==> src/rtl/gmii_mac_pkg.sv <==
// Shared GMII MAC definitions: state encoding, framing bytes and CRC-32 constants.
// Used by both the transmit and receive halves of the MAC.
package gmii_mac_pkg;

    typedef enum logic [2:0] {
        ST_IDLE,
        ST_PREAMBLE,
        ST_SFD,
        ST_DATA,
        ST_PAD,
        ST_FCS,
        ST_IFG,
        ST_DRAIN
    } mac_state_e;

    localparam logic [7:0]  PREAMBLE_BYTE = 8'h55;
    localparam logic [7:0]  SFD_BYTE      = 8'hD5;
    localparam logic [31:0] CRC_INIT      = 32'hFFFF_FFFF;
    localparam logic [31:0] CRC_POLY_REFL = 32'hEDB8_8320;
    localparam logic [31:0] CRC_RESIDUE   = 32'hDEBB_20E3;

endpackage

==> src/rtl/gmii_crc32_byte.sv <==
// Combinational byte-wide Ethernet CRC-32 step (reflected, LSB first).
// Shared with the receive-side FCS checker.
module gmii_crc32_byte
    import gmii_mac_pkg::*;
(
    input  logic [31:0] crc_i,
    input  logic [7:0]  data_i,
    output logic [31:0] crc_o
);

    logic [31:0] c;

    always_comb begin
        c = crc_i ^ {24'h000000, data_i};
        for (int unsigned i = 0; i < 8; i++) begin
            c = c[0] ? ((c >> 1) ^ CRC_POLY_REFL) : (c >> 1);
        end
        crc_o = c;
    end

endmodule

==> src/rtl/gmii_mac_tx.sv <==
// GMII transmit MAC: preamble/SFD insertion, padding, FCS append and inter-frame gap.
// Define GMII_MAC_TX_FCS_EN to build the CRC generator with the PAD and FCS states.
module gmii_mac_tx
    import gmii_mac_pkg::*;
#(
    parameter int unsigned PREAMBLE_LEN = 7,
    parameter int unsigned MIN_FRAME    = 60,
    parameter int unsigned IFG_BYTES    = 12
) (
    input  logic       sys_clk,
    input  logic       reset_n,
    input  logic [7:0] s_data,
    input  logic       s_valid,
    input  logic       s_last,
    output logic       s_ready,
    output logic [7:0] txd,
    output logic       txen,
    output logic       txer,
    output logic       gtx_clk,
    output logic       busy
);

    mac_state_e  state_q, state_d;
    logic [7:0]  cnt_q, cnt_d;
    logic [7:0]  txd_q, txd_d;
    logic        txen_q, txen_d;
    logic        txer_q, txer_d;
    logic        busy_q;

`ifdef GMII_MAC_TX_FCS_EN
    logic [31:0] crc_q, crc_d;
    logic [31:0] crc_next;
    logic [31:0] crc_inv;
    logic [7:0]  crc_byte;
    logic [7:0]  fcs_byte;
    logic [10:0] byte_cnt_q, byte_cnt_d;
    logic [10:0] byte_cnt_inc;

    // Pad bytes are zeros; everything else that reaches the CRC is the accepted input byte.
    assign crc_byte     = (state_q == ST_PAD) ? 8'h00 : s_data;
    assign crc_inv      = ~crc_q;
    assign fcs_byte     = crc_inv[{cnt_q[1:0], 3'b000} +: 8];
    assign byte_cnt_inc = (byte_cnt_q == 11'h7FF) ? byte_cnt_q : byte_cnt_q + 11'd1;

    gmii_crc32_byte u_crc (
        .crc_i  (crc_q),
        .data_i (crc_byte),
        .crc_o  (crc_next)
    );
`endif

    assign s_ready = (state_q == ST_SFD) || (state_q == ST_DATA) || (state_q == ST_DRAIN);
    assign txd     = txd_q;
    assign txen    = txen_q;
    assign txer    = txer_q;
    assign busy    = busy_q;
    assign gtx_clk = sys_clk;

    // Outputs are registered alongside the state, so each state names the byte already on txd.
    always_comb begin
        state_d = state_q;
        cnt_d   = cnt_q;
        txd_d   = 8'h00;
        txen_d  = 1'b0;
        txer_d  = 1'b0;
`ifdef GMII_MAC_TX_FCS_EN
        crc_d      = crc_q;
        byte_cnt_d = byte_cnt_q;
`endif
        case (state_q)
            ST_IDLE: begin
                if (s_valid) begin
                    state_d = ST_PREAMBLE;
                    txd_d   = PREAMBLE_BYTE;
                    txen_d  = 1'b1;
                    cnt_d   = 8'd1;
                end
            end
            ST_PREAMBLE: begin
                txen_d = 1'b1;
                if (cnt_q >= 8'(PREAMBLE_LEN)) begin
                    state_d = ST_SFD;
                    txd_d   = SFD_BYTE;
                    cnt_d   = '0;
`ifdef GMII_MAC_TX_FCS_EN
                    crc_d      = CRC_INIT;
                    byte_cnt_d = '0;
`endif
                end else begin
                    txd_d = PREAMBLE_BYTE;
                    cnt_d = cnt_q + 8'd1;
                end
            end
            ST_SFD, ST_DATA: begin
                txen_d = 1'b1;
                if (s_valid) begin
                    txd_d   = s_data;
                    state_d = ST_DATA;
`ifdef GMII_MAC_TX_FCS_EN
                    crc_d      = crc_next;
                    byte_cnt_d = byte_cnt_inc;
                    if (s_last) begin
                        state_d = (byte_cnt_inc < 11'(MIN_FRAME)) ? ST_PAD : ST_FCS;
                        cnt_d   = '0;
                    end
`else
                    if (s_last) begin
                        state_d = ST_IFG;
                        cnt_d   = '0;
                    end
`endif
                end else begin
                    txer_d  = 1'b1;
                    state_d = ST_DRAIN;
                end
            end
`ifdef GMII_MAC_TX_FCS_EN
            ST_PAD: begin
                txen_d     = 1'b1;
                crc_d      = crc_next;
                byte_cnt_d = byte_cnt_inc;
                if (byte_cnt_inc >= 11'(MIN_FRAME)) begin
                    state_d = ST_FCS;
                    cnt_d   = '0;
                end
            end
            ST_FCS: begin
                txen_d = 1'b1;
                txd_d  = fcs_byte;
                if (cnt_q[1:0] == 2'd3) begin
                    state_d = ST_IFG;
                    cnt_d   = '0;
                end else begin
                    cnt_d = cnt_q + 8'd1;
                end
            end
`endif
            ST_IFG: begin
                if (cnt_q < 8'(IFG_BYTES)) begin
                    cnt_d = cnt_q + 8'd1;
                end else if (s_valid) begin
                    state_d = ST_PREAMBLE;
                    txd_d   = PREAMBLE_BYTE;
                    txen_d  = 1'b1;
                    cnt_d   = 8'd1;
                end else begin
                    state_d = ST_IDLE;
                end
            end
            ST_DRAIN: begin
                if (s_valid && s_last) begin
                    state_d = ST_IFG;
                    cnt_d   = '0;
                end
            end
            default: state_d = ST_IDLE;
        endcase
    end

    always_ff @(posedge sys_clk or negedge reset_n) begin
        if (!reset_n) begin
            state_q <= ST_IDLE;
            cnt_q   <= '0;
            txd_q   <= '0;
            txen_q  <= 1'b0;
            txer_q  <= 1'b0;
            busy_q  <= 1'b0;
        end else begin
            state_q <= state_d;
            cnt_q   <= cnt_d;
            txd_q   <= txd_d;
            txen_q  <= txen_d;
            txer_q  <= txer_d;
            busy_q  <= (state_d != ST_IDLE);
        end
    end

`ifdef GMII_MAC_TX_FCS_EN
    always_ff @(posedge sys_clk or negedge reset_n) begin
        if (!reset_n) begin
            crc_q      <= CRC_INIT;
            byte_cnt_q <= '0;
        end else begin
            crc_q      <= crc_d;
            byte_cnt_q <= byte_cnt_d;
        end
    end
`endif

endmodule

==> config.mk <==
export PLATFORM = asap7
export DESIGN_NAME = gmii_mac_tx
export DESIGN_NICKNAME = d
export VERILOG_FILES = /design/src/rtl/gmii_mac_pkg.sv /design/src/rtl/gmii_crc32_byte.sv /design/src/rtl/gmii_mac_tx.sv
export SDC_FILE = /design/constraint.sdc
export NUM_CORES = 1
export LEC_CHECK = 0
export BUFFER_PORTS_ARGS = -buffer_cell BUFx4_ASAP7_75t_R
export CAP_MARGIN = 10
export CORE_MARGIN = 1.2
export CORE_UTILIZATION = 55
export CORNER = WC
export CTS_CLUSTER_SIZE = 14
export DETAILED_ROUTE_END_ITERATION = 12
export PLACE_DENSITY = 0.8
export SLEW_MARGIN = 20
export SYNTH_ARGS = -nofsm -noshare
export SYNTH_HDL_FRONTEND = slang
export SYNTH_SLANG_ARGS = --single-unit
==> constraint.sdc <==
# times in ps, capacitances in fF
create_clock -name sys_clk -period 450 [get_ports sys_clk]
set_input_delay 90 -clock sys_clk [delete_from_list [all_inputs] [get_ports sys_clk]]
set_output_delay 90 -clock sys_clk [all_outputs]
set_load 2 [all_outputs]
==> run metrics, run 1 <==
outcome=finished clean; gp weighted congestion=0.463; DRC violations left=0; GRT Overall Usage=5.94%; GRT Residual Overflow=0; vias in the first global route=1,161; CTS Buf Count=3; LEAKAGE=224 nW; Core Util, Final=74.0%; clock-pin slew on the worst setup and hold paths=62 ps; final max-slew violation count=0; Root Driver=BUFx2; final setup fails=0; DR iter-0 viols=36; actual slew at the worst max-slew pin=101 ps; Die Y=8.13 µm; vias post-DR=1,210; Worst EP arrival=354 ps; ys flop type=DFFASRHQNx1; die width=8.13 µm; Boundary Pins=25; worst path required time=360 ps; Post-synth ARST share=100%; YS warnings=1; Netlist cell types=29; CP endpoint kind=output port; Final ANT Viol Nets=0; H-tree depth=1; CP max FO=14; MaxCap Viol Count=0; layout cell share with drive strength beyond 1=37.4%; hold crit path type=in2async; Final Hold Fails=0; Post-DP Area=21.8 µm²; post-route cell area=22.6 µm²; Synth Area per Inst=0.150 µm²; Mapped Area=18.1 µm²; full die area=66.1 µm²; flops & latches, synth=22; CTS tree=done; CP startpoint kind=clock port; Mapped Cells=120; core area=30.6 µm²; Synth top cells by count=22 x DFFASRHQNx1, 16 x INVx1, 9 x AND2x2; post-route setup TNS=0 ps; Layout Cells excl Fill=203; post-layout net count=176; row count=20; drt total wl=305 µm; Clk Latency, worst-skew pair=73 ps; ANT cells=0; RSZ-0062 raised after global routing=no; 1st-pass router iterations=2; placed cell count=197; area delta synth->final=25.4%; Initial Util=59.0%; largest area contributor in the netlist=DFFASRHQNx1; cell with the most instances after synthesis=DFFASRHQNx1; largest net degree at the start of global routing=23; routed vias/inst=5.96; clk_skew=7.47 ps; Seq/Total Area, Yosys=46.2%; clk buf depth=2; WS Path Type=clk2out; global-route wire length before repair=526 µm; # port buffers=24; top-area cell type share of the netlist area=46.2%; Area contributors post-synth=DFFASRHQNx1 46%, OAI21x1 4.5%, AND2x2 4.4%; WL per Instance=1.50 µm; dpl hpwl=236 µm; worst vdd ir=0.00696 V; PwrDens=9790 nW/µm²; Rel. slew slack=68.3%
-- area by class of cell --
type,count,area (µm²)
well taps,40,1.17
repair buffers,26,2.57
multi-input cells,70,8.03
flip-flops and latches,22,8.34
tie cells,22,0.962
clock buffers,5,0.758
inverters,18,0.816
fillers,164,7.98
-- cells by family after synthesis --
family | count (synthesis) | share of synthesized area (%)
other | 1 | 0.242
flip-flops | 22 | 46.2
AO/OA/AOI/OAI | 36 | 26.3
AND/OR/NAND/NOR | 34 | 18.3
buffers and inverters | 27 | 9.05
-- critical path: stages --
cell and delay (ps):
BUFx2 26, BUFx2 48, BUFx4 54
-- placed cells by master (no fill, tap or decap), drive strengths merged, types with 6 or more instances in the layout --
cell	n
NOR2	7
OAI21	7
INV	18
NAND2	7
TIEHI	22
AOI21	6
DFFASRHQN	22
BUF	31
AND2	10
-- worst paths after layout --
check,from,end,slack [ps],cells past startpoint
max,sys_clk,gtx_clk,6,3
min,reset_n,txd[0]$_DFF_PN0_,15,1
max reg2reg,state_q[1]$_DFF_PN0_,cnt_q[0]$_DFFE_PN0P_,78,5
min reg2reg,cnt_q[3]$_DFFE_PN0P_,cnt_q[3]$_DFFE_PN0P_,83,1
max in group asynchronous,reset_n,txd[1]$_DFF_PN0_,402,1
min in group sys_clk,s_data[2],txd[2]$_DFF_PN0_,44,3
-- power by group --
part	internal, mW	switching (mW)
logic	0.0557	0.0606
registers	0.0546	0.00792
clock network	0.0259	0.0167
-- through the flow --
step	power [mW]	hold WS (ps)	worst slack, ps
floorplan	0.164	61.8	98.9
global placement	0.182	86.2	82.7
detailed placement	0.184	85.9	76.6
CTS	0.223	15.3	4.62
global route	0.231	12.8	0.505
finish	0.222	15.1	6.23
-- metal layers --
layer  up-vias  routed length (µm)  GRT usage [%]
M2         658                 117           13.4
M1         460                   -              -
M3          80                 145           11.7
M4          12                  33           2.09
M7           -                   0              0
M5           0                   9           1.89
M6           0                   0              0
-- timing repair --
action / in CTS / in global routing
endpoints found under the setup margin: 1 / 0
gates resized for setup: 0 / 0
setup buffers: 2 / 0
hold buffers: 0 / 0
-- flip-flops by register name, indices dropped and copies added (netlist names) --
signal and count:
txd 8, txen 1, busy 1, state_q 3, txer 1, cnt_q 8
Power figures use the tool's default switching activity.
==> run 2, diff against run 1 <==
--- a/config.mk
+++ b/config.mk
@@ -7,7 +7,7 @@
 export LEC_CHECK = 0
 export BUFFER_PORTS_ARGS = -buffer_cell BUFx4_ASAP7_75t_R
 export CAP_MARGIN = 10
-export CORE_MARGIN = 1.2
+export CORE_MARGIN = 1.5
 export CORE_UTILIZATION = 55
 export CORNER = WC
 export CTS_CLUSTER_SIZE = 14
==> run metrics, run 2 (synthesis results as in run 1) <==
outcome=finished clean; Final Hold Fails=0 (unchanged); WHS=17.0 ps (+1.91 ps); Clk Latency, worst-skew pair=73 ps (about the same); Post-DP Area=21.8 µm² (unchanged); Boundary Pins=25 (unchanged); post-layout net count=176 (unchanged); Worst path slowest cell=BUFx4; WS Path Type=clk2out; Setup WS pre-CTS=76.4 ps (-0.190 ps); # port buffers=24 (unchanged); Die Y=8.73 µm (+7.4%); clock-pin slew on the worst setup and hold paths=61 ps (about the same); vias post-DR=1,163 (-3.9%); worst path required time=360 ps (about the same); area delta synth->final=25.5% (about the same); gp weighted congestion=0.473 (+2.2%); Worst path max stage delay=49 ps (-5 ps); MaxCap Viol Count=0 (unchanged); GRT Overall Usage=5.25% (-0.69 points); CP max FO=14 (unchanged); full die area=76.2 µm² (+15%); Worst EP arrival=342 ps (-12 ps); CTS tree=done; Reg area=8.34 µm² (unchanged); hold crit path type=in2async; Rel. slew slack=69.3% (+0.99 points); LEAKAGE=225 nW (+0.21%); R2R Setup Slk=65 ps (-12 ps); Worst R2R Path Depth=5 (unchanged); CP endpoint kind=output port; reg2reg start=state_q[1]$_DFF_PN0_; post-route cell area=22.7 µm² (about the same); core area=30.6 µm² (unchanged); layout cell share with drive strength beyond 1=37.4% (unchanged); row count=20 (unchanged); Int Pwr=0.137 mW (+0.63%); combinational fraction of design power=52.5% (about the same); Psw=0.0859 mW (+0.80%); dpl hpwl=247 µm (+4.7%); PwrDens=9850 nW/µm² (+0.63%); Pwr Total=0.223 mW (+0.70%); H-tree depth=1 (unchanged); clock share of power=19.6% (+0.4 points); 1st-pass router iterations=3 (+1); final setup fails=0 (unchanged); GRT Residual Overflow=0 (unchanged); worst vdd ir=0.00747 V (+7.2%); die width=8.73 µm (+7.4%); Sequential Power Share=28.0% (-0.2 points); worst setup margin=17.8 ps (+11.6 ps); most frequent cells in the layout=24 x BUFx4, 22 x DFFASRHQNx1, 22 x TIEHIx1, 16 x INVx1, 9 x AND2x2; Reg-to-Reg End=cnt_q[0]$_DFFE_PN0P_; CP startpoint kind=clock port; worst path cell trace=BUFx2 > BUFx3 > BUFx4; post-route setup TNS=0 ps (unchanged); DRC violations left=0 (unchanged); largest net degree at the start of global routing=23 (unchanged); clk_skew=13.7 ps (+6.20 ps); most common cell after layout, fill and taps aside=BUFx4; actual slew at the worst max-slew pin=98.3 ps (-3.17 ps); final max-slew violation count=0 (unchanged); Final ANT Viol Nets=0 (unchanged); area of the multi-input gates=8.03 µm² (unchanged); global-route wire length before repair=517 µm (-1.7%); routed vias/inst=5.73 (-3.9%); ANT cells=0 (unchanged); switch share=38.5% (about the same); clk buf depth=2 (unchanged); CTS Buf Count=3 (unchanged); Root Driver=BUFx2; Initial Util=59.0% (unchanged); DR iter-0 viols=24 (-33%); drt total wl=317 µm (+3.9%); RSZ-0062 raised after global routing=no; WL per Instance=1.56 µm (+3.9%); vias in the first global route=1,040 (-10%); # fillers=164 (unchanged)
run 2: cell count changes in the layout (fill, tap and decap cells not counted):
cell | before | now
BUFx2 | 6 | 5
BUFx3 | 0 | 1
run 2: metrics by stage:
stage | instances | util (%)
3_3_place_gp | 197 | 71.3
3_5_place_dp | 197 | 71.3
5_1_grt | 203 | 74.0
4_1_cts | 203 | 74.0
2_1_floorplan | 141 | -
6_report | 203 | 74.0
run 2: layout make-up:
type | count | share of cell area (%)
tap | 40 | 5.15
multi-input combinational | 70 | 35.5
inverter | 18 | 3.60
clock buffer | 5 | 3.41
sequential | 22 | 36.8
tie | 22 | 4.25
timing repair buffer | 26 | 11.3
run 2: what timing repair did:
item                                    CTS  global route
resized for setup                         0             1
endpoints found under the setup margin    1             1
setup buffers                             2             0
hold buffers                              0             0
cloned                                    0             0
run 2: worst max-delay path by stage:
stage / start / end / slack, ps / cells past startpoint
6_report: sys_clk / gtx_clk / 18 / 3
2_1_floorplan: cnt_q[2]$_DFFE_PN0P_ / cnt_q[1]$_DFFE_PN0P_ / 99 / 5
3_3_place_gp: state_q[0]$_DFF_PN0_ / cnt_q[0]$_DFFE_PN0P_ / 83 / 4
4_1_cts: sys_clk / gtx_clk / 4 / 3
5_1_grt: sys_clk / gtx_clk / 12 / 3
3_5_place_dp: state_q[1]$_DFF_PN0_ / cnt_q[0]$_DFFE_PN0P_ / 76 / 4
run 2: power by group through the flow:
stage | sequential [mW] | combinational [mW] | clock, mW
detailed placement | 0.0674 | 0.112 | 0.00490
finish | 0.0624 | 0.117 | 0.0436
floorplan | 0.0622 | 0.0985 | 0.00358
CTS | 0.0623 | 0.118 | 0.0432
global route | 0.0631 | 0.123 | 0.0458
global placement | 0.0673 | 0.110 | 0.00490
run 2: per-layer routing:
metal / part of all wire [%] / wire length, µm / vias to the layer above / track usage (%)
M5: 2.2 / 7 / 0 / 1.66
M2: 40 / 126 / 625 / 12.4
M6: 0 / 0 / 0 / 0
M7: 0 / 0 / - / 0
M1: - / - / 460 / -
M4: 9.5 / 30 / 9 / 1.64
M3: 48 / 152 / 69 / 9.99
run 2: critical path, delay by kind of cell:
family	cells	cell delay (ps)
buffers and inverters	3	116
